File: src/rtl/if_stage_pc_ifid_if.sv
// rtl/if_stage_pc_ifid_if.sv - fetch-stage signal bundle between PC/IF-ID block and its surroundings
interface if_stage_pc_ifid_if;
  // next-PC mux chain, hazard unit and instruction memory towards the fetch stage
  logic [31:0] next_pc_in;
  logic        redirect;
  logic        pc_write;
  logic        ifid_write;
  logic [31:0] instr_in;

  // fetch stage towards instruction memory, first jump mux and decode
  logic [31:0] imem_addr;
  logic [31:0] pc_out;
  logic [31:0] pc_plus_4;
  logic [31:0] ifid_pc_plus_4;
  logic [31:0] ifid_instr;
  logic        ifid_valid;
  logic        misalign_err;
  logic [31:0] fetch_count;

  // surrounding pipeline logic
  modport master (
    output next_pc_in,
    output redirect,
    output pc_write,
    output ifid_write,
    output instr_in,
    input  imem_addr,
    input  pc_out,
    input  pc_plus_4,
    input  ifid_pc_plus_4,
    input  ifid_instr,
    input  ifid_valid,
    input  misalign_err,
    input  fetch_count
  );

  // the fetch stage itself
  modport slave (
    input  next_pc_in,
    input  redirect,
    input  pc_write,
    input  ifid_write,
    input  instr_in,
    output imem_addr,
    output pc_out,
    output pc_plus_4,
    output ifid_pc_plus_4,
    output ifid_instr,
    output ifid_valid,
    output misalign_err,
    output fetch_count
  );
endinterface

File: src/rtl/if_stage_pc_ifid.sv
// rtl/if_stage_pc_ifid.sv - PC register, PC+4 adder and IF/ID pipeline register with flush bubble
module if_stage_pc_ifid #(
  parameter logic [31:0] RESET_PC  = 32'h0000_0000,
  parameter logic [31:0] NOP_INSTR = 32'h0000_0000
) (
  input  logic              Clk,
  input  logic              Reset,
  if_stage_pc_ifid_if.slave bus
);

  logic [31:0] pc_q;
  logic [31:0] pc_plus_4;
  logic [31:0] ifid_instr_q;
  logic [31:0] ifid_pc_plus_4_q;
  logic        ifid_valid_q;
  logic        misalign_q;
  logic [31:0] fetch_count_q;
  logic        capture;

  // Wraps modulo 2^32 so 0xFFFF_FFFC rolls over to zero.
  assign pc_plus_4 = pc_q + 32'd4;

  // A real instruction enters ID only when IF/ID loads and no redirect squashes it.
  assign capture = bus.ifid_write && !bus.redirect;

  // PC register: the low two bits of the target are dropped so fetch stays word aligned.
  always_ff @(posedge Clk) begin
    if (Reset) begin
      pc_q <= RESET_PC;
    end else if (bus.pc_write) begin
      pc_q <= {bus.next_pc_in[31:2], 2'b00};
    end
  end

  // Sticky flag recording that an unaligned target was accepted at least once.
  always_ff @(posedge Clk) begin
    if (Reset) begin
      misalign_q <= 1'b0;
    end else if (bus.pc_write && (bus.next_pc_in[1:0] != 2'b00)) begin
      misalign_q <= 1'b1;
    end
  end

  // IF/ID register: a stall holds everything, even across a redirect, since a
  // stalled ID will resolve the same branch again next cycle.
  always_ff @(posedge Clk) begin
    if (Reset) begin
      ifid_instr_q     <= NOP_INSTR;
      ifid_pc_plus_4_q <= 32'd0;
      ifid_valid_q     <= 1'b0;
    end else if (bus.ifid_write) begin
      if (bus.redirect) begin
        ifid_instr_q     <= NOP_INSTR;
        ifid_pc_plus_4_q <= 32'd0;
        ifid_valid_q     <= 1'b0;
      end else begin
        ifid_instr_q     <= bus.instr_in;
        ifid_pc_plus_4_q <= pc_plus_4;
        ifid_valid_q     <= 1'b1;
      end
    end
  end

  // Counts real instructions handed to decode; wraps silently.
  always_ff @(posedge Clk) begin
    if (Reset) begin
      fetch_count_q <= 32'd0;
    end else if (capture) begin
      fetch_count_q <= fetch_count_q + 32'd1;
    end
  end

  assign bus.imem_addr      = pc_q;
  assign bus.pc_out         = pc_q;
  assign bus.pc_plus_4      = pc_plus_4;
  assign bus.ifid_pc_plus_4 = ifid_pc_plus_4_q;
  assign bus.ifid_instr     = ifid_instr_q;
  assign bus.ifid_valid     = ifid_valid_q;
  assign bus.misalign_err   = misalign_q;
  assign bus.fetch_count    = fetch_count_q;

endmodule

File: src/flat_wrapper.sv
// flat-port wrapper written by rule: the top's interface ports become plain ports
module if_stage_pc_ifid_flat 
#(
  parameter logic [31:0] RESET_PC  = 32'h0000_0000,
  parameter logic [31:0] NOP_INSTR = 32'h0000_0000
)
  (Clk, Reset, bus_next_pc_in, bus_redirect, bus_pc_write, bus_ifid_write, bus_instr_in, bus_imem_addr, bus_pc_out, bus_pc_plus_4, bus_ifid_pc_plus_4, bus_ifid_instr, bus_ifid_valid, bus_misalign_err, bus_fetch_count);
  if_stage_pc_ifid_if bus_i ();
  input  logic Clk;
  input  logic Reset;
  input wire logic [$bits(bus_i.next_pc_in)-1:0] bus_next_pc_in;
  input wire logic [$bits(bus_i.redirect)-1:0] bus_redirect;
  input wire logic [$bits(bus_i.pc_write)-1:0] bus_pc_write;
  input wire logic [$bits(bus_i.ifid_write)-1:0] bus_ifid_write;
  input wire logic [$bits(bus_i.instr_in)-1:0] bus_instr_in;
  output wire logic [$bits(bus_i.imem_addr)-1:0] bus_imem_addr;
  output wire logic [$bits(bus_i.pc_out)-1:0] bus_pc_out;
  output wire logic [$bits(bus_i.pc_plus_4)-1:0] bus_pc_plus_4;
  output wire logic [$bits(bus_i.ifid_pc_plus_4)-1:0] bus_ifid_pc_plus_4;
  output wire logic [$bits(bus_i.ifid_instr)-1:0] bus_ifid_instr;
  output wire logic [$bits(bus_i.ifid_valid)-1:0] bus_ifid_valid;
  output wire logic [$bits(bus_i.misalign_err)-1:0] bus_misalign_err;
  output wire logic [$bits(bus_i.fetch_count)-1:0] bus_fetch_count;
  assign bus_i.next_pc_in = bus_next_pc_in;
  assign bus_i.redirect = bus_redirect;
  assign bus_i.pc_write = bus_pc_write;
  assign bus_i.ifid_write = bus_ifid_write;
  assign bus_i.instr_in = bus_instr_in;
  assign bus_imem_addr = bus_i.imem_addr;
  assign bus_pc_out = bus_i.pc_out;
  assign bus_pc_plus_4 = bus_i.pc_plus_4;
  assign bus_ifid_pc_plus_4 = bus_i.ifid_pc_plus_4;
  assign bus_ifid_instr = bus_i.ifid_instr;
  assign bus_ifid_valid = bus_i.ifid_valid;
  assign bus_misalign_err = bus_i.misalign_err;
  assign bus_fetch_count = bus_i.fetch_count;
  if_stage_pc_ifid #(.RESET_PC(RESET_PC), .NOP_INSTR(NOP_INSTR)) u_core (.Clk(Clk), .Reset(Reset), .bus(bus_i));
endmodule
File: config.mk
export PLATFORM = asap7
export DESIGN_NAME = if_stage_pc_ifid_flat
export DESIGN_NICKNAME = d
export VERILOG_FILES = /design/src/rtl/if_stage_pc_ifid_if.sv /design/src/rtl/if_stage_pc_ifid.sv /design/src/flat_wrapper.sv
export SDC_FILE = /design/constraint.sdc
export NUM_CORES = 1
export LEC_CHECK = 0
export ABC_AREA = 1
export BUFFER_PORTS_ARGS = -buffer_cell BUFx4_ASAP7_75t_R
export CAP_MARGIN = 20
export CORE_ASPECT_RATIO = 1.4
export CORE_MARGIN = 2
export CORE_UTILIZATION = 48
export CORNER = BC
export CTS_CLUSTER_DIAMETER = 40
export CTS_CLUSTER_SIZE = 30
export DETAILED_ROUTE_END_ITERATION = 7
export PLACE_DENSITY = 0.76
export SLEW_MARGIN = 20
export SYNTH_ARGS = -nofsm -noshare
export SYNTH_HDL_FRONTEND = slang
export SYNTH_SLANG_ARGS = --single-unit
File: constraint.sdc
# times in ps, capacitances in fF
create_clock -name Clk -period 200 [get_ports Clk]
set_input_delay 20 -clock Clk [delete_from_list [all_inputs] [get_ports Clk]]
set_output_delay 20 -clock Clk [all_outputs]
set_load 3 [all_outputs]
File: asap7_excerpts/config.mk
# Some lines of asap7/config.mk
# A value set with ?= is a default, which the design's own settings replace.
export DONT_USE_CELLS          = *x1p*_ASAP7* *xp*_ASAP7*
export DONT_USE_CELLS          += SDF* ICG*
export PLACE_DENSITY ?= 0.60
export MIN_ROUTING_LAYER       ?= M2
export MIN_CLK_ROUTING_LAYER   ?= M4
export MAX_ROUTING_LAYER       ?= M7
File: asap7_excerpts/tech.lef
# Some lines of asap7/lef/asap7_tech_1x_201209.lef
LAYER M1
  TYPE ROUTING ;
  DIRECTION VERTICAL ;
  PITCH 0.036 ;
  WIDTH 0.018 ;
END M1
LAYER M2
  TYPE ROUTING ;
  DIRECTION HORIZONTAL ;
  WIDTH 0.018 ;
  PITCH 0.045 0.036 ;
END M2
LAYER M3
  TYPE ROUTING ;
  DIRECTION VERTICAL ;
  PITCH 0.036 ;
  WIDTH 0.018 ;
END M3
LAYER M4
  TYPE ROUTING ;
  DIRECTION HORIZONTAL ;
  PITCH 0.048 ;
  WIDTH 0.024 ;
END M4
LAYER M5
  TYPE ROUTING ;
  DIRECTION VERTICAL ;
  PITCH 0.048 ;
  WIDTH 0.024 ;
END M5
LAYER M6
  TYPE ROUTING ;
  DIRECTION HORIZONTAL ;
  PITCH 0.064 ;
  WIDTH 0.032 ;
END M6
LAYER M7
  TYPE ROUTING ;
  DIRECTION VERTICAL ;
  PITCH 0.064 ;
  WIDTH 0.032 ;
  TYPE ROUTING ;
  DIRECTION VERTICAL ;
END M7
# Some lines of asap7/lef/asap7sc7p5t_28_R_1x_220121a.lef
SITE asap7sc7p5t
  CLASS CORE ;
  SIZE 0.054 BY 0.270 ;
END asap7sc7p5t
File: asap7_excerpts/setRC.tcl
# Some lines of asap7/setRC.tcl
# kohm/um and fF/um, for estimates until the routed wires are extracted.
set_layer_rc -layer M2 -resistance 4.62311E-02 -capacitance 1.84542E-01
set_layer_rc -layer M3 -resistance 3.63251E-02 -capacitance 1.53955E-01
set_layer_rc -layer M4 -resistance 2.03083E-02 -capacitance 1.89434E-01
set_layer_rc -layer M5 -resistance 1.93005E-02 -capacitance 1.71593E-01
set_layer_rc -layer M6 -resistance 1.18619E-02 -capacitance 1.76146E-01
set_layer_rc -layer M7 -resistance 1.25311E-02 -capacitance 1.47030E-01
set_wire_rc -signal -resistance 3.23151E-02 -capacitance 1.73323E-01
set_wire_rc -clock -resistance 5.13971E-02 -capacitance 1.44549E-01
File: asap7_excerpts/cells.lib
/* Excerpt of the cell library that the flow read, with its values unchanged. It holds, for a
   selection of cell families, the type with the most instances after synthesis (run 1). Some cells
   of the worst setup path after synthesis (run 1) are included. Some of that path's arcs have their
   delay table, in full. The other tables are samples, cut to their first index points. Units and
   nominal conditions, the same in each file, are given once. Everything else is left out. */
/* asap7/lib/NLDM/asap7sc7p5t_INVBUF_RVT_FF_nldm_220122.lib.gz */
library (asap7sc7p5t_INVBUF_RVT_FF_nldm_211120) {
  delay_model : table_lookup;
  capacitive_load_unit (1,ff);
  leakage_power_unit : "1pW";
  time_unit : "1ps";
  voltage_unit : "1V";
  input_threshold_pct_fall : 50;
  input_threshold_pct_rise : 50;
  nom_temperature : 0;
  nom_voltage : 0.77;
  output_threshold_pct_fall : 50;
  output_threshold_pct_rise : 50;
  slew_lower_threshold_pct_fall : 10;
  slew_lower_threshold_pct_rise : 10;
  slew_upper_threshold_pct_fall : 90;
  slew_upper_threshold_pct_rise : 90;
  operating_conditions (PVT_0P77V_0C) {
    process : 1;
    temperature : 0;
    voltage : 0.77;
  }
  cell (INVx1_ASAP7_75t_R) {
    area : 0.04374;
    leakage_power () {
      value : 32.6162;
    }
    pin (Y) {
      direction : output;
      function : "!A";
    }
    pin (A) {
      direction : input;
      capacitance : 0.683716;
    }
  }
}
/* asap7/lib/NLDM/asap7sc7p5t_SIMPLE_RVT_FF_nldm_211120.lib.gz */
library (asap7sc7p5t_SIMPLE_RVT_FF_nldm_250407) {
  lu_table_template (delay_template_7x7) {
    variable_1 : input_net_transition;
    variable_2 : total_output_net_capacitance;
  }
  power_lut_template (power_template_7x7) {
    variable_1 : input_transition_time;
    variable_2 : total_output_net_capacitance;
  }
  cell (AND2x2_ASAP7_75t_R) {
    area : 0.08748;
    pin (Y) {
      direction : output;
      function : "(A * B)";
      timing () {
        related_pin : "B";
        timing_sense : positive_unate;
        timing_type : combinational;
        cell_rise (delay_template_7x7) {
          index_1 ("5, 10, 20, 40, 80, 160, 320");
          index_2 ("1.44, 2.88, 5.76, 11.52, 23.04, 46.08, 92.16");
          values ( \
            "14.5526, 17.064, 21.3821, 29.3052, 44.6323, 75.0805, 135.871", \
            "16.0074, 18.5079, 22.8394, 30.7643, 46.0984, 76.553, 137.348", \
            "18.674, 21.1732, 25.5252, 33.439, 48.7714, 79.2408, 140.036", \
            "22.2, 24.7497, 29.1523, 37.1895, 52.5519, 83.0027, 143.811", \
            "26.787, 29.3834, 33.8191, 41.8233, 57.2419, 87.7866, 148.593", \
            "32.2677, 35.0826, 39.6322, 47.6557, 62.9111, 93.4601, 154.605", \
            "38.3376, 41.5458, 46.4652, 54.6509, 69.957, 100.328, 161.188" \
          );
        }
      }
    }
    pin (A) {
      direction : input;
      capacitance : 0.565527;
    }
    pin (B) {
      direction : input;
      capacitance : 0.577011;
    }
  }
  cell (NAND2x1_ASAP7_75t_R) {
    area : 0.08748;
    cell_leakage_power : 73.0228;
    leakage_power () {
      value : 73.0228;
    }
    pin (Y) {
      direction : output;
      function : "(!A) + (!B)";
      timing () {
        related_pin : "A";
        timing_sense : negative_unate;
        timing_type : combinational;
        cell_rise (delay_template_7x7) {
          index_1 ("5, 10, 20, 40, 80, 160, 320");
          index_2 ("0.72, 1.44, 2.88, 5.76, 11.52, 23.04, 46.08");
          values ( \
            "7.75494, 9.7572, 13.6493, 21.2951, 36.4812, 66.7706, 127.311", \
            "9.39398, 11.4082, 15.3268, 23.0008, 38.2052, 68.507, 129.047", \
            "12.2943, 14.6909, 18.764, 26.4519, 41.6977, 72.0438, 132.584", \
            "16.4925, 19.5726, 24.8797, 33.49, 48.736, 79.0879, 139.679", \
            "22.6271, 26.6672, 33.6571, 44.9163, 62.784, 93.2773, 153.858", \
            "31.9254, 37.2873, 46.4897, 61.2265, 84.8613, 121.191, 182.38", \
            "47.13, 54.009, 65.6682, 85.2453, 116.418, 164.373, 238.201" \
          );
        }
      }
    }
    pin (A) {
      direction : input;
      capacitance : 1.07898;
    }
    pin (B) {
      direction : input;
      capacitance : 1.08055;
    }
  }
  cell (NOR2x1_ASAP7_75t_R) {
    area : 0.08748;
    cell_leakage_power : 45.8729;
    leakage_power () {
      value : 45.8729;
    }
    pin (Y) {
      direction : output;
      function : "(!A * !B)";
      internal_power () {
        related_pin : "B";
        rise_power (power_template_7x7) {
          index_1 ("5, 10");
          index_2 ("0.72, 1.44, 2.88");
          values ( \
            "0.582777, 0.596245, 0.607077", \
            "0.567803, 0.578972, 0.593691" \
          );
        }
      }
    }
    pin (A) {
      direction : input;
      capacitance : 1.08944;
    }
    pin (B) {
      direction : input;
      capacitance : 1.10419;
    }
  }
}
/* asap7/lib/NLDM/asap7sc7p5t_SEQ_RVT_FF_nldm_220123.lib */
library (asap7sc7p5t_SEQ_RVT_FF_nldm_220123) {
  lu_table_template (delay_template_7x7) {
    variable_1 : input_net_transition;
    variable_2 : total_output_net_capacitance;
  }
  power_lut_template (passive_power_template_7x1) {
    variable_1 : input_transition_time;
  }
  cell (DFFHQNx1_ASAP7_75t_R) {
    area : 0.2916;
    leakage_power () {
      value : 150.698;
    }
    pin (QN) {
      direction : output;
      function : "IQN";
      timing () {
        related_pin : "CLK";
        timing_sense : non_unate;
        timing_type : rising_edge;
        cell_rise (delay_template_7x7) {
          index_1 ("5, 10, 20, 40, 80, 160, 320");
          index_2 ("0.72, 1.44, 2.88, 5.76, 11.52, 23.04, 46.08");
          values ( \
            "33.7549, 37.0862, 42.5329, 51.6495, 67.6078, 98.0141, 158.312", \
            "35.3278, 38.6193, 44.0722, 53.2093, 69.1807, 99.5755, 159.863", \
            "37.8917, 41.225, 46.6707, 55.7888, 71.7458, 102.15, 162.447", \
            "41.5975, 44.9369, 50.3807, 59.4977, 75.4545, 105.863, 166.15", \
            "46.4214, 49.7606, 55.2055, 64.3239, 80.2705, 110.691, 170.977", \
            "52.6827, 56.0193, 61.4665, 70.5944, 86.5556, 116.977, 177.287", \
            "60.1412, 63.481, 68.9239, 78.0464, 94.0076, 124.42, 184.711" \
          );
        }
      }
    }
    pin (CLK) {
      direction : input;
      capacitance : 0.52201;
      internal_power () {
        when : "(!D * !QN)";
        fall_power (passive_power_template_7x1) {
          index_1 ("5, 10, 20");
          values ( \
            "0.729938, 0.724046, 0.718802" \
          );
        }
      }
    }
    pin (D) {
      direction : input;
      capacitance : 0.62135;
    }
    ff (IQN,IQNN) {
      clocked_on : "CLK";
      next_state : "!D";
    }
  }
}
# The excerpt's cells in the synthesized netlist (run 1)

Cells by type:

| cell type        | number | area (sq um) |
|---|---|---|
| INVx1            | 143    | 6.255 |
| DFFHQNx1         | 126    | 36.742 |
| NOR2x1           | 93     | 8.136 |
| NAND2x1          | 92     | 8.048 |
| AND2x2           | 66     | 5.774 |
| other types (28) | 372    | 41.670 |
| all cells        | 892    | 106.624 |

# Slew, load and delay along the worst setup path after synthesis (run 1)

OpenSTA, ideal clock, no wires.

Path kind: reg2out
Clock arrival at the launching flip-flop: 0.0 ps

Arc by arc:

| cell type | timing arc | edge in and out | input transition (ps) | fanout | output load (fF) | arc delay (ps) |
|---|---|---|---|---|---|---|
| DFFHQNx1  | CLK -> QN  | rise -> rise    | 0.0                   | 5      | 7.11             | 53.8 |
| NOR2x2    | A -> Y     | rise -> fall    | 49.5                  | 5      | 6.19             | 24.1 |
| NAND2x1   | B -> Y     | fall -> rise    | 28.4                  | 2      | 2.96             | 19.8 |
| NOR2x2    | A -> Y     | rise -> fall    | 24.9                  | 6      | 8.08             | 21.0 |
| NAND2x2   | B -> Y     | fall -> rise    | 27.3                  | 3      | 2.95             | 14.6 |
| INVx1     | A -> Y     | rise -> fall    | 20.0                  | 3      | 3.37             | 15.5 |
| NAND2x1   | A -> Y     | fall -> rise    | 20.4                  | 2      | 1.96             | 16.3 |
| AND2x2    | B -> Y     | rise -> rise    | 19.3                  | 1      | 3.00             | 21.2 |

Arrival: 186.2 ps
Data required time: 180.0 ps
Setup slack: -6.2 ps

==> results of run 1 <==
## through the flow
step	hold slack, ps	std cells	instance area [µm²]	setup WS, ps	total power [mW]
4_1_cts	0.0251	1487	160	-59.2	2.84
6_report	3.61	1499	161	-56.7	2.85
5_1_grt	0.332	1499	161	-65.4	2.91
3_3_place_gp	42.4	1267	137	0.504	1.52
2_1_floorplan	25.1	899	107	1.83	1.33
3_5_place_dp	42.5	1267	137	-2.06	1.52
## cells in the mapped netlist
library cell  number  share of area [%]
AND4x2             1               0.11
NAND2x2            9                1.2
NAND3x2            1               0.27
NAND2x1           92                7.5
INVx3              1              0.068
BUFx4              1              0.096
AO31x2             2               0.44
BUFx3              1              0.082
BUFx6f             1               0.14
NOR2x2             8                1.1
OA211x2            1               0.11
NAND3x1           18                2.7
TIELOx1            1              0.041
AOI211x1           1               0.16
INVx2              4               0.22
INVx1            143                5.9
AOI221x1           1               0.19
BUFx2             72                4.9
OAI21x1           26                2.8
DFFHQNx1         126                 34
XOR2x2            16                2.4
AND4x1             8               0.77
AOI21x1           41                4.5
NOR3x2             1               0.27
OA21x2            68                6.5
NOR2x1            93                7.6
OR2x2              8               0.66
NOR3x1            16                2.4
AO22x1            35                4.3
AO21x1            13                1.1
AND2x2            66                5.4
BUFx4f             3               0.33
AND3x1            14                1.1
## power breakdown
| part | internal (mW) | switching, mW | total (mW) | leakage, nW |
|---|---|---|---|---|
| clock | 0.826 | 0.415 | 1.24 | 5.79 |
| sequential | 0.991 | 0.0260 | 1.02 | 20.7 |
| combinational | 0.334 | 0.262 | 0.596 | 80.0 |
## registers in the layout, indices dropped and copies added (netlist names)
name / cells
u_core.bus.fetch_count: 32
u_core.bus.ifid_instr: 32
u_core.bus.ifid_pc_plus_4: 30
u_core.bus.imem_addr: 30
u_core.bus.ifid_valid: 1
u_core.bus.misalign_err: 1
## what timing repair did
item	in CTS	in global routing
setup buffers	37	8
hold buffers	151	6
endpoints found under the setup margin	28	36
hold endpoints to repair	64	6
pin swaps	64	28
gates resized for setup	78	7
## logic make-up after synthesis
kind of cell	count (synthesis)	share of synthesized area, %
DFF	126	34.5
and+or+nand+nor	335	31.3
buffers and inverters	226	11.7
AOI/OAI and AO/OA	188	20.1
other	1	0.0410
xor gates and xnor gates	16	2.41
## worst max-delay path, stage by stage (launching register included)
cell and delay [ps]:
DFFHQNx1 49, NOR2x1 20, BUFx3 20, BUFx3 15, NAND2x2 13, INVx2 11, AOI21x1 12, OR2x2 19
BUFx6f 13
## cell usage in the layout (no fill, tap or decap), drive strengths merged
master,instances
BUF,546
INV,152
DFFHQN,126
NOR2,101
NAND2,101
OA21,68
AND2,66
AOI21,41
AO22,35
OAI21,26
NAND3,19
NOR3,17
XOR2,16
AND3,14
AO21,13
AND4,9
OR2,8
TIELO,8
AO31,2
AOI211,1
AOI221,1
OA211,1
## final timing paths
check / from / endpoint / depth (start not counted)
worst max-delay path: u_core.bus.imem_addr[10]$_SDFFE_PP0P_ / bus_pc_plus_4[27] / 8
worst min-delay path: bus_next_pc_in[2] / u_core.bus.imem_addr[2]$_SDFFE_PP0P_ / 4
worst max register to register: u_core.bus.imem_addr[8]$_SDFFE_PP0P_ / u_core.bus.ifid_pc_plus_4[9]$_SDFFE_PP0P_ / 9
worst min register to register: u_core.bus.ifid_pc_plus_4[12]$_SDFFE_PP0P_ / u_core.bus.ifid_pc_plus_4[12]$_SDFFE_PP0P_ / 3
## layer usage
metal | vias up | GRT usage [%] | wire length [µm]
M6 | 0 | 0 | 0
M3 | 539 | 24.1 | 1710
M7 | - | 0 | 0
M5 | 0 | 3.31 | 178
M4 | 173 | 5.55 | 349
M2 | 4867 | 17.8 | 960
M1 | 3677 | - | -
## area by class of cell
| cell class | count | area, µm² |
|---|---|---|
| sequential | 126 | 36.8 |
| inverter | 148 | 6.65 |
| tap | 128 | 3.73 |
| fill | 956 | 55.5 |
| timing repair buffer | 518 | 48.7 |
| tie | 8 | 0.350 |
| clock inverter | 4 | 0.321 |
| multi-input combinational | 539 | 58.5 |
| clock buffer | 28 | 5.83 |
==> impl_metrics.prom, run 1 <==
# TYPE chip_impl_metric gauge
chip_impl_metric{name="drive_gt1_share",unit="%"} 55.4
chip_impl_metric{name="cts_inserted_buffers",unit=""} 17
chip_impl_metric{name="drt_pre_antenna_iters",unit=""} 4
chip_impl_metric{name="setup_tns",unit="ps"} -1279
chip_impl_metric{name="nets",unit=""} 1427
chip_impl_metric{name="core_area",unit="µm²"} 216
chip_impl_metric{name="via_count",unit=""} 9256
chip_impl_metric{name="chipWidth",unit="µm"} 16.6
chip_impl_metric{name="critPathArrivalTime",unit="ps"} 237
chip_impl_metric{name="cp_max_fo",unit=""} 3
chip_impl_metric{name="vias_per_cell",unit=""} 6.17
chip_impl_metric{name="timing.final.ws_setup",unit="ps"} -56.7
chip_impl_metric{name="synth.yosys.warnings",unit=""} 1
chip_impl_metric{name="die_area",unit="µm²"} 359
chip_impl_metric{name="wl_per_cell",unit="µm"} 2.14
chip_impl_info{name="clock_tree.root_cell",value="BUFx4"} 1
chip_impl_metric{name="worst-r2r-setup-slack",unit="ps"} -7
chip_impl_metric{name="die_h",unit="µm"} 21.6
chip_impl_metric{name="synth-seq-area-share",unit="%"} 34.5
chip_impl_metric{name="worst-endpoint-required",unit="ps"} 180
chip_impl_metric{name="placement.io_buffers",unit=""} 254
chip_impl_metric{name="detailedRoute.firstIterationViolations",unit=""} 64
chip_impl_metric{name="top_level_port_count",unit=""} 263
chip_impl_metric{name="hpwlAfterDp",unit="µm"} 2330
chip_impl_info{name="setup.worst_path.class",value="flop to output pin"} 1
chip_impl_info{name="crit_path_end_kind",value="output pin"} 1
chip_impl_metric{name="rows",unit=""} 64
chip_impl_metric{name="finish.utilization",unit="%"} 74.3
chip_impl_metric{name="grt_start_max_net_pins",unit=""} 58
chip_impl_metric{name="area_growth_syn_to_layout",unit="%"} 50.9
chip_impl_metric{name="finalHoldViolCount",unit=""} 0
chip_impl_metric{name="grt_pass1_vias",unit=""} 8882
chip_impl_metric{name="setup_viol",unit=""} 31
chip_impl_metric{name="synthesis.area_per_instance",unit="µm²"} 0.120
chip_impl_info{name="grt_setup_unrepaired",value="yes"} 1
chip_impl_metric{name="htree_num_levels",unit=""} 4
chip_impl_metric{name="detail_route.drc_violations",unit=""} 0
chip_impl_metric{name="vdd_drop_max",unit="mV"} 6.79
chip_impl_metric{name="layout_worst_path_cycle_share",unit="%"} 128
chip_impl_info{name="tritoncts",value="built"} 1
chip_impl_metric{name="groute.usage.overall",unit="%"} 10.5
chip_impl_info{name="crit_path_start_kind",value="flop"} 1
chip_impl_metric{name="ctsLongestPathBuffers",unit=""} 2
chip_impl_metric{name="path_clk_slew",unit="ps"} 12
chip_impl_metric{name="synth_seq_cells",unit=""} 126
chip_impl_metric{name="achievable-frequency",unit="GHz"} 3.90
chip_impl_metric{name="ant_nets",unit=""} 0
chip_impl_metric{name="syn_std_cell_area",unit="µm²"} 107
chip_impl_metric{name="global_route.overflow_total",unit=""} 0
chip_impl_metric{name="power.leakage",unit="nW"} 106
chip_impl_metric{name="netlist-cell-type-count",unit=""} 33
chip_impl_metric{name="finalWeightedCongestion",unit=""} 0.570
chip_impl_metric{name="max-slew-margin-rel",unit="%"} 60.1
chip_impl_metric{name="slew_worst_pin",unit="ps"} 128
chip_impl_metric{name="antennaDiodeCount",unit=""} 0
chip_impl_metric{name="cap_violations",unit=""} 0
chip_impl_metric{name="powerDensity",unit="nW/µm²"} 17700
chip_impl_info{name="status",value="finished, violations left"} 1
chip_impl_metric{name="syn_inst",unit=""} 892
chip_impl_metric{name="first_pass_grt_wire_length",unit="µm"} 4740
chip_impl_metric{name="final-max-slew-violation-count",unit=""} 0
chip_impl_metric{name="floorplan.initialDensity",unit="%"} 49.3
chip_impl_metric{name="period_needed",unit="ps"} 257
chip_impl_metric{name="final.setup_skew",unit="ps"} 4.03
chip_impl_metric{name="clock_insertion_delay_at_the_later_pin_of_the_skew_report",unit="ps"} 63
chip_impl_metric{name="clkSinkCount",unit=""} 126
chip_impl_info{name="hp-class",value="input port to flop"} 1
chip_impl_info{name="violations",value="negative setup slack"} 1
chip_impl_metric{name="drt-total-wl",unit="µm"} 3200
Power figures use the tool's default switching activity.
==> inputs of run 2 (changes only) <==
==> constraint.sdc (replaced) <==
# times in ps, capacitances in fF
create_clock -name Clk -period 200 [get_ports Clk]
set_input_delay 0 -clock Clk [delete_from_list [all_inputs] [get_ports Clk]]
set_output_delay 0 -clock Clk [all_outputs]
set_load 3 [all_outputs]
==> run 2 against run 1 <==
  * The flow still finishes with violations (negative setup slack)
  * Worst setup slack improved by 9.8 ps
  * Non-clock buffer count rose by 106
  * Final area rose by 4.3%
  * Largest cell class unchanged
  * Largest power group unchanged
  * Highest routed layer unchanged
==> impl_metrics.prom, run 2 (same netlist as run 1, synthesis figures left out) <==
# TYPE chip_impl_metric gauge
chip_impl_metric{name="comb_power_share",unit="%"} 23.6
chip_impl_metric{name="power.leakage",unit="nW"} 111
chip_impl_metric{name="cp_max_fo",unit=""} 4
chip_impl_metric{name="powerDensity",unit="nW/µm²"} 16400
chip_impl_metric{name="power.share.sequential",unit="%"} 37.2
chip_impl_metric{name="core_area",unit="µm²"} 216
chip_impl_metric{name="floorplan.initialDensity",unit="%"} 49.3
chip_impl_metric{name="drt-total-wl",unit="µm"} 3850
chip_impl_metric{name="first_pass_grt_wire_length",unit="µm"} 5370
chip_impl_metric{name="grt_pass1_vias",unit=""} 9951
chip_impl_metric{name="ant_nets",unit=""} 0
chip_impl_metric{name="route.m4.wl",unit="µm"} 472
chip_impl_info{name="tritoncts",value="built"} 1
chip_impl_metric{name="setup_viol",unit=""} 32
chip_impl_metric{name="drt_pre_antenna_iters",unit=""} 4
chip_impl_metric{name="slew_worst_pin",unit="ps"} 119
chip_impl_metric{name="path_clk_slew",unit="ps"} 12
chip_impl_metric{name="power_share_of_the_clock_group",unit="%"} 39.2
chip_impl_metric{name="finalWeightedCongestion",unit=""} 0.570
chip_impl_metric{name="detailed_place.area",unit="µm²"} 133
chip_impl_metric{name="placement.io_buffers",unit=""} 254
chip_impl_metric{name="final_cell_area",unit="µm²"} 168
chip_impl_info{name="violations",value="negative setup slack"} 1
chip_impl_metric{name="ctsLongestPathBuffers",unit=""} 2
chip_impl_metric{name="die_h",unit="µm"} 21.6
chip_impl_metric{name="m3WireLength",unit="µm"} 2010
chip_impl_metric{name="drive_gt1_share",unit="%"} 59.6
chip_impl_metric{name="top_level_port_count",unit=""} 263
chip_impl_metric{name="timing.final.ws_setup",unit="ps"} -46.9
chip_impl_metric{name="max-slew-margin-rel",unit="%"} 62.8
chip_impl_metric{name="power.switching",unit="mW"} 0.722
chip_impl_metric{name="antennaDiodeCount",unit=""} 0
chip_impl_metric{name="ff_latch_area",unit="µm²"} 36.9
chip_impl_metric{name="power_report.internal_total",unit="mW"} 2.03
chip_impl_metric{name="cts_inserted_buffers",unit=""} 17
chip_impl_metric{name="chipWidth",unit="µm"} 16.6
chip_impl_metric{name="finalHoldViolCount",unit=""} 0
chip_impl_metric{name="vias_per_cell",unit=""} 6.43
chip_impl_metric{name="final-max-slew-violation-count",unit=""} 0
chip_impl_metric{name="rows",unit=""} 64
chip_impl_metric{name="groute.usage.overall",unit="%"} 11.9
chip_impl_metric{name="worst-endpoint-required",unit="ps"} 200
chip_impl_metric{name="nets",unit=""} 1533
chip_impl_metric{name="finalNonFillerCells",unit=""} 1604
chip_impl_metric{name="detail_route.drc_violations",unit=""} 0
chip_impl_metric{name="wl_per_cell",unit="µm"} 2.40
chip_impl_info{name="crit_path_start_kind",value="flop"} 1
chip_impl_metric{name="area_growth_syn_to_layout",unit="%"} 57.4
chip_impl_info{name="hp-class",value="input port to flop"} 1
chip_impl_info{name="clock_tree.root_cell",value="BUFx4"} 1
chip_impl_metric{name="die_area",unit="µm²"} 359
chip_impl_info{name="layout_commonest_cell",value="BUFx2"} 1
chip_impl_metric{name="achievable-frequency",unit="GHz"} 4.05
chip_impl_metric{name="dpl.cell_count",unit=""} 1230
chip_impl_metric{name="fill_cells",unit=""} 849
chip_impl_metric{name="p_sw_share",unit="%"} 26.3
chip_impl_metric{name="multiInputGateArea",unit="µm²"} 59.4
chip_impl_info{name="grt_setup_unrepaired",value="yes"} 1
chip_impl_info{name="status",value="finished, violations left"} 1
chip_impl_metric{name="clock_insertion_delay_at_the_later_pin_of_the_skew_report",unit="ps"} 64
chip_impl_metric{name="grt_start_max_net_pins",unit=""} 59
chip_impl_metric{name="layout_worst_path_cycle_share",unit="%"} 123
chip_impl_metric{name="wirelength_m2",unit="µm"} 1070
chip_impl_metric{name="detailedRoute.firstIterationViolations",unit=""} 156
chip_impl_metric{name="cap_violations",unit=""} 0
chip_impl_metric{name="vdd_drop_max",unit="mV"} 6.68
chip_impl_metric{name="global_route.overflow_total",unit=""} 0
chip_impl_metric{name="via_count",unit=""} 10300
chip_impl_metric{name="hpwlAfterDp",unit="µm"} 2280
chip_impl_info{name="mostFrequentLayoutCells",value="279 x BUFx2, 230 x BUFx4, 138 x INVx1"} 1
chip_impl_metric{name="htree_num_levels",unit=""} 4
chip_impl_info{name="setup.worst_path.class",value="flop to output pin"} 1
chip_impl_metric{name="final.setup_skew",unit="ps"} 4.45
chip_impl_info{name="crit_path_end_kind",value="output pin"} 1
chip_impl_metric{name="period_needed",unit="ps"} 247
chip_impl_metric{name="critPathArrivalTime",unit="ps"} 247
chip_impl_metric{name="clkSinkCount",unit=""} 126
run 2: critical path, stage by stage (launching register included):
cell,delay (ps)
DFFHQNx1,51
NOR2x1,15
NAND2x1,19
NOR2x1,17
BUFx3,21
NAND2x2,9
NOR3x1,14
OR2x2,21
BUFx6f,13
run 2: cell type report:
class	count	share of cell area [%]
clock inverter	3	0.130
multi-input combinational	539	35.4
tap	128	2.22
sequential	126	22.0
clock buffer	28	2.95
inverter	148	3.96
tie	8	0.209
timing repair buffer	624	33.2
run 2: timing repair:
item / CTS / global route
setup buffers: 51 / 20
pin swaps: 55 / 56
endpoints found under the hold margin: 118 / 11
setup endpoints to repair: 26 / 34
gates resized for setup: 78 / 18
hold buffers: 264 / 12
run 2: routing by layer:
layer | track usage, % | vias up | part of all wire, %
M1 | - | 3889 | -
M2 | 19.2 | 5398 | 28
M3 | 26.9 | 793 | 52
M4 | 6.25 | 237 | 12
M5 | 5.45 | 0 | 7.7
M6 | 0 | 0 | 0
M7 | 0 | - | 0
run 2: worst paths after layout:
check	cells past startpoint	end	startpoint	slack (ps)
setup / recovery	8	bus_pc_plus_4[31]	u_core.bus.imem_addr[22]$_SDFFE_PP0P_	-47
hold / removal	4	u_core.bus.ifid_pc_plus_4[30]$_SDFFE_PP0P_	Reset	3
setup reg to reg	9	u_core.bus.ifid_pc_plus_4[17]$_SDFFE_PP0P_	u_core.bus.imem_addr[11]$_SDFFE_PP0P_	-11
hold reg to reg	1	u_core.bus.fetch_count[6]$_SDFFE_PP0P_	u_core.bus.fetch_count[6]$_SDFFE_PP0P_	39
run 2: stage by stage:
step	setup TNS (ps)	hold WS (ps)	setup slack [ps]	power, mW	utilization (%)
2_1_floorplan	0	5.12	6.30	1.33	-
6_report	-927	3.08	-46.9	2.75	77.5
4_1_cts	-776	-8.69	-40.1	2.70	76.1
3_3_place_gp	0	22.4	9.44	1.50	61.5
3_5_place_dp	0	22.4	7.10	1.50	61.5
5_1_grt	-1159	-0.549	-55.7	2.80	77.5
run 2: power groups by stage:
stage / combinational (mW) / clock [mW] / sequential, mW
after global placement: 0.457 / 0 / 1.05
final: 0.648 / 1.08 / 1.02
after CTS: 0.609 / 1.07 / 1.02
after global routing: 0.666 / 1.11 / 1.02
after detailed placement: 0.457 / 0 / 1.05
after floorplan: 0.284 / 0 / 1.05
==> inputs of run 3 (changes only) <==
--- a/config.mk
+++ b/config.mk
@@ -5,7 +5,7 @@
 export SDC_FILE = /design/constraint.sdc
 export NUM_CORES = 1
 export LEC_CHECK = 0
-export ABC_AREA = 1
+export ABC_AREA = 0
 export BUFFER_PORTS_ARGS = -buffer_cell BUFx4_ASAP7_75t_R
 export CAP_MARGIN = 20
 export CORE_ASPECT_RATIO = 1.4
@@ -15,7 +15,7 @@
 export CTS_CLUSTER_DIAMETER = 40
 export CTS_CLUSTER_SIZE = 30
 export DETAILED_ROUTE_END_ITERATION = 7
-export PLACE_DENSITY = 0.76
+export PLACE_DENSITY = 0.78
 export SLEW_MARGIN = 20
 export SYNTH_ARGS = -nofsm -noshare
 export SYNTH_HDL_FRONTEND = slang
==> run 3 against run 2 <==
  * The flow still finishes with violations (negative setup slack)
  * Combinational power fell by 15%
  * Worst hold slack lost 2.3 ps
  * Clock power up 13%
  * Count of clock-buffer cells in the layout down 1
  * Global-route usage down 1.2 points
  * Critical path depth stayed put
  * Die area fell by 11%
  * Final area decreased by 13%
  * Area after synthesis decreased by 14%
  * Utilization grew 0.14 points
  * Synthesized cell count shrank 13%
==> impl_metrics.prom, run 3 <==
# TYPE chip_impl_metric gauge
chip_impl_metric{name="rows",unit=""} 60
chip_impl_metric{name="clock_insertion_delay_at_the_later_pin_of_the_skew_report",unit="ps"} 64
chip_impl_metric{name="detailedRoute.firstIterationViolations",unit=""} 171
chip_impl_metric{name="max_stage_delay",unit="ps"} 42
chip_impl_metric{name="global_route.overflow_total",unit=""} 0
chip_impl_metric{name="worst-endpoint-required",unit="ps"} 200
chip_impl_metric{name="timing.final.ws_setup",unit="ps"} -77.6
chip_impl_metric{name="antennaDiodeCount",unit=""} 0
chip_impl_info{name="timing.critical_path.from",value="u_core.bus.imem_addr[2]$_SDFFE_PP0P_"} 1
chip_impl_metric{name="layout_worst_path_cycle_share",unit="%"} 139
chip_impl_metric{name="htree_num_levels",unit=""} 4
chip_impl_info{name="r2r-start",value="u_core.bus.imem_addr[2]$_SDFFE_PP0P_"} 1
chip_impl_metric{name="finalNonFillerCells",unit=""} 1390
chip_impl_metric{name="vias_per_cell",unit=""} 6.27
chip_impl_metric{name="setup_viol",unit=""} 48
chip_impl_metric{name="die_area",unit="µm²"} 320
chip_impl_metric{name="grt_start_max_net_pins",unit=""} 79
chip_impl_metric{name="die_h",unit="µm"} 20.4
chip_impl_info{name="synthTopCellsByArea",value="DFFHQNx1 40%, INVx1 7.8%, XNOR2x2 6.6%"} 1
chip_impl_metric{name="final-max-slew-violation-count",unit=""} 0
chip_impl_metric{name="syn_std_cell_area",unit="µm²"} 92.1
chip_impl_metric{name="period_needed",unit="ps"} 278
chip_impl_metric{name="ant_nets",unit=""} 0
chip_impl_info{name="ys.flop_type",value="DFFHQNx1"} 1
chip_impl_info{name="tritoncts",value="built"} 1
chip_impl_metric{name="groute.usage.overall",unit="%"} 10.7
chip_impl_metric{name="power_share_of_the_clock_group",unit="%"} 43.8
chip_impl_metric{name="design_power_total",unit="mW"} 2.79
chip_impl_info{name="grt_setup_unrepaired",value="yes"} 1
chip_impl_metric{name="ctsLongestPathBuffers",unit=""} 2
chip_impl_metric{name="drt_pre_antenna_iters",unit=""} 3
chip_impl_metric{name="chipWidth",unit="µm"} 15.7
chip_impl_metric{name="post-synth-top-area-fraction",unit="%"} 39.9
chip_impl_metric{name="nets",unit=""} 1326
chip_impl_metric{name="powerDensity",unit="nW/µm²"} 19100
chip_impl_metric{name="first_pass_grt_wire_length",unit="µm"} 4350
chip_impl_info{name="crit_path_cell_trace",value="OR5x2 > OR4x1 > BUFx3 > BUFx4f > BUFx6f > OA21x2 > NOR2x2 > BUFx4"} 1
chip_impl_info{name="synth.cells.most_frequent",value="164 x INVx1, 126 x DFFHQNx1, 77 x BUFx2"} 1
chip_impl_info{name="yosysMostFrequentCell",value="INVx1"} 1
chip_impl_metric{name="core_area",unit="µm²"} 188
chip_impl_metric{name="cap_violations",unit=""} 0
chip_impl_metric{name="synth.yosys.warnings",unit=""} 1
chip_impl_metric{name="via_count",unit=""} 8720
chip_impl_metric{name="power.leakage",unit="nW"} 105
chip_impl_metric{name="path_clk_slew",unit="ps"} 11
chip_impl_metric{name="finalWeightedCongestion",unit=""} 0.543
chip_impl_info{name="setup.worst_path.class",value="flop to output pin"} 1
chip_impl_info{name="layout_commonest_cell",value="BUFx4"} 1
chip_impl_metric{name="clkSinkCount",unit=""} 126
chip_impl_metric{name="cp_max_fo",unit=""} 4
chip_impl_metric{name="achievable-frequency",unit="GHz"} 3.60
chip_impl_metric{name="floorplan.initialDensity",unit="%"} 49.0
chip_impl_info{name="status",value="finished, violations left"} 1
chip_impl_metric{name="slew_worst_pin",unit="ps"} 138
chip_impl_info{name="worstSetupEndpoint",value="bus_pc_plus_4[14]"} 1
chip_impl_metric{name="power.share.sequential",unit="%"} 36.4
chip_impl_info{name="violations",value="negative setup slack"} 1
chip_impl_metric{name="synth_seq_cells",unit=""} 126
chip_impl_metric{name="max-slew-margin-rel",unit="%"} 57.0
chip_impl_metric{name="placement.io_buffers",unit=""} 254
chip_impl_metric{name="dpl.cell_count",unit=""} 1132
chip_impl_info{name="cp_max_delay_cell",value="DFFHQNx2"} 1
chip_impl_metric{name="cts_inserted_buffers",unit=""} 17
chip_impl_metric{name="reg2regPathDepth",unit=""} 8
chip_impl_info{name="mostFrequentLayoutCells",value="230 x BUFx4, 203 x BUFx2, 162 x INVx1"} 1
chip_impl_metric{name="fill_cells",unit=""} 798
chip_impl_metric{name="final.setup_skew",unit="ps"} 5.44
chip_impl_metric{name="wl_per_cell",unit="µm"} 2.08
chip_impl_metric{name="detail_route.drc_violations",unit=""} 0
chip_impl_info{name="crit-reg2reg-capture",value="u_core.bus.ifid_pc_plus_4[31]$_SDFFE_PP0P_"} 1
chip_impl_info{name="crit_path_end_kind",value="output pin"} 1
chip_impl_metric{name="netlist-cell-type-count",unit=""} 34
chip_impl_metric{name="syn_inst",unit=""} 774
chip_impl_metric{name="drive_gt1_share",unit="%"} 58.5
chip_impl_info{name="synthDominantAreaCellType",value="DFFHQNx1"} 1
chip_impl_metric{name="holdPathStages",unit=""} 5
chip_impl_info{name="hp-class",value="input port to flop"} 1
chip_impl_metric{name="worst-r2r-setup-slack",unit="ps"} -23
chip_impl_info{name="clock_tree.root_cell",value="BUFx4"} 1
chip_impl_metric{name="synth-seq-area-share",unit="%"} 39.9
chip_impl_metric{name="p_sw_share",unit="%"} 24.3
chip_impl_metric{name="drt-total-wl",unit="µm"} 2900
chip_impl_metric{name="synthesis.area_per_instance",unit="µm²"} 0.119
chip_impl_metric{name="area_growth_syn_to_layout",unit="%"} 58.6
chip_impl_metric{name="async_reset_ff_share",unit="%"} 0
chip_impl_metric{name="vdd_drop_max",unit="mV"} 9.41
chip_impl_metric{name="critPathArrivalTime",unit="ps"} 278
chip_impl_metric{name="power.switching",unit="mW"} 0.677
chip_impl_metric{name="hpwlAfterDp",unit="µm"} 2000
chip_impl_metric{name="finalHoldViolCount",unit=""} 0
chip_impl_metric{name="comb_power_share",unit="%"} 19.8
chip_impl_metric{name="power_report.internal_total",unit="mW"} 2.11
chip_impl_info{name="crit_path_start_kind",value="flop"} 1
chip_impl_metric{name="top_level_port_count",unit=""} 263
chip_impl_metric{name="grt_pass1_vias",unit=""} 8311
run 3: cell count changes after synthesis, moves of 21 or more:
cell | before | now
NAND2x1 | 92 | 38
OA211x2 | 1 | 31
XNOR2x2 | 0 | 38
AND2x2 | 66 | 31
AO22x1 | 35 | 2
OR3x1 | 0 | 24
INVx1 | 143 | 164
NOR2x1 | 93 | 48
AND3x1 | 14 | 46
OA21x2 | 68 | 41
AOI21x1 | 41 | 1
OR4x1 | 0 | 33
run 3: cells by family (layout without fill, tap and decap cells):
logic type / count (synthesis) / count (layout) / share of synthesized area [%]
buffers and inverters: 243 / 732 / 14.1
flip-flops: 126 / 126 / 39.9
AO/OA/AOI/OAI: 110 / 110 / 13.6
AND/OR/NAND/NOR: 254 / 254 / 25.4
other: 1 / 8 / 0.0475
XOR/XNOR: 40 / 40 / 6.98
run 3: area by class of cell:
| type | instances | area [µm²] | share of cell area [%] |
|---|---|---|---|
| Clock buffer | 27 | 5.67 | 3.88 |
| Clock inverter | 5 | 0.394 | 0.270 |
| Inverter | 164 | 7.20 | 4.93 |
| Multi-Input combinational cell | 404 | 42.9 | 29.4 |
| Sequential cell | 126 | 36.8 | 25.2 |
| Tap cell | 120 | 3.50 | 2.40 |
| Tie cell | 8 | 0.350 | 0.240 |
| Timing Repair Buffer | 536 | 49.3 | 33.7 |
run 3: power groups by stage:
stage | clock, mW | sequential, mW | combinational [mW]
3_5_place_dp | 0 | 1.04 | 0.444
5_1_grt | 1.26 | 1.01 | 0.571
4_1_cts | 1.22 | 1.01 | 0.542
2_1_floorplan | 0 | 1.05 | 0.258
6_report | 1.22 | 1.01 | 0.552
3_3_place_gp | 0 | 1.04 | 0.443
run 3: worst max-delay path: cells and delay by family (launching register included):
family	cells	cell delay [ps]
AOI/OAI and AO/OA	1	18
DFF	1	42
and+or+nand+nor	3	83
buffers and inverters	4	68
run 3: worst min path at each step:
stage | from | endpoint
3_3_place_gp | Reset | u_core.bus.ifid_pc_plus_4[7]$_SDFFE_PP0P_
6_report | bus_redirect | u_core.bus.ifid_pc_plus_4[28]$_SDFFE_PP0P_
2_1_floorplan | bus_instr_in[10] | u_core.bus.ifid_instr[10]$_SDFFE_PP0P_
5_1_grt | bus_redirect | u_core.bus.ifid_pc_plus_4[28]$_SDFFE_PP0P_
4_1_cts | bus_next_pc_in[5] | u_core.bus.imem_addr[5]$_SDFFE_PP0P_
3_5_place_dp | Reset | u_core.bus.ifid_pc_plus_4[7]$_SDFFE_PP0P_
run 3: per-stage QoR:
stage | area (µm²) | TNS [ps] | setup WS [ps] | hold slack (ps) | utilization [%]
CTS | 145 | -1788 | -77.2 | 0.0627 | 77.0
detailed placement | 121 | -509 | -23.6 | 23.8 | 64.5
floorplan | 92.8 | -469 | -36.3 | 15.3 | -
global placement | 121 | -449 | -22.1 | 23.7 | 64.5
finish | 146 | -1797 | -77.6 | 0.810 | 77.7
global route | 146 | -2014 | -83.1 | 0.140 | 77.7
run 3: per-layer routing:
layer	track usage, %	share of wire, %	up-vias	wire length (µm)
M3	23.6	52	593	1500
M2	18.3	29	4529	854
M5	4.97	7.6	0	219
M1	-	-	3414	-
M4	5.39	11	184	324
M7	0	0	-	0
M6	0	0	0	0
run 3: repair_timing:
item,in CTS,in global routing
setup buffers,20,11
setup endpoints to repair,60,64
hold buffers,191,8
pin swaps,40,41
endpoints found under the hold margin,79,9
resized for setup,63,8
cloned,0,0
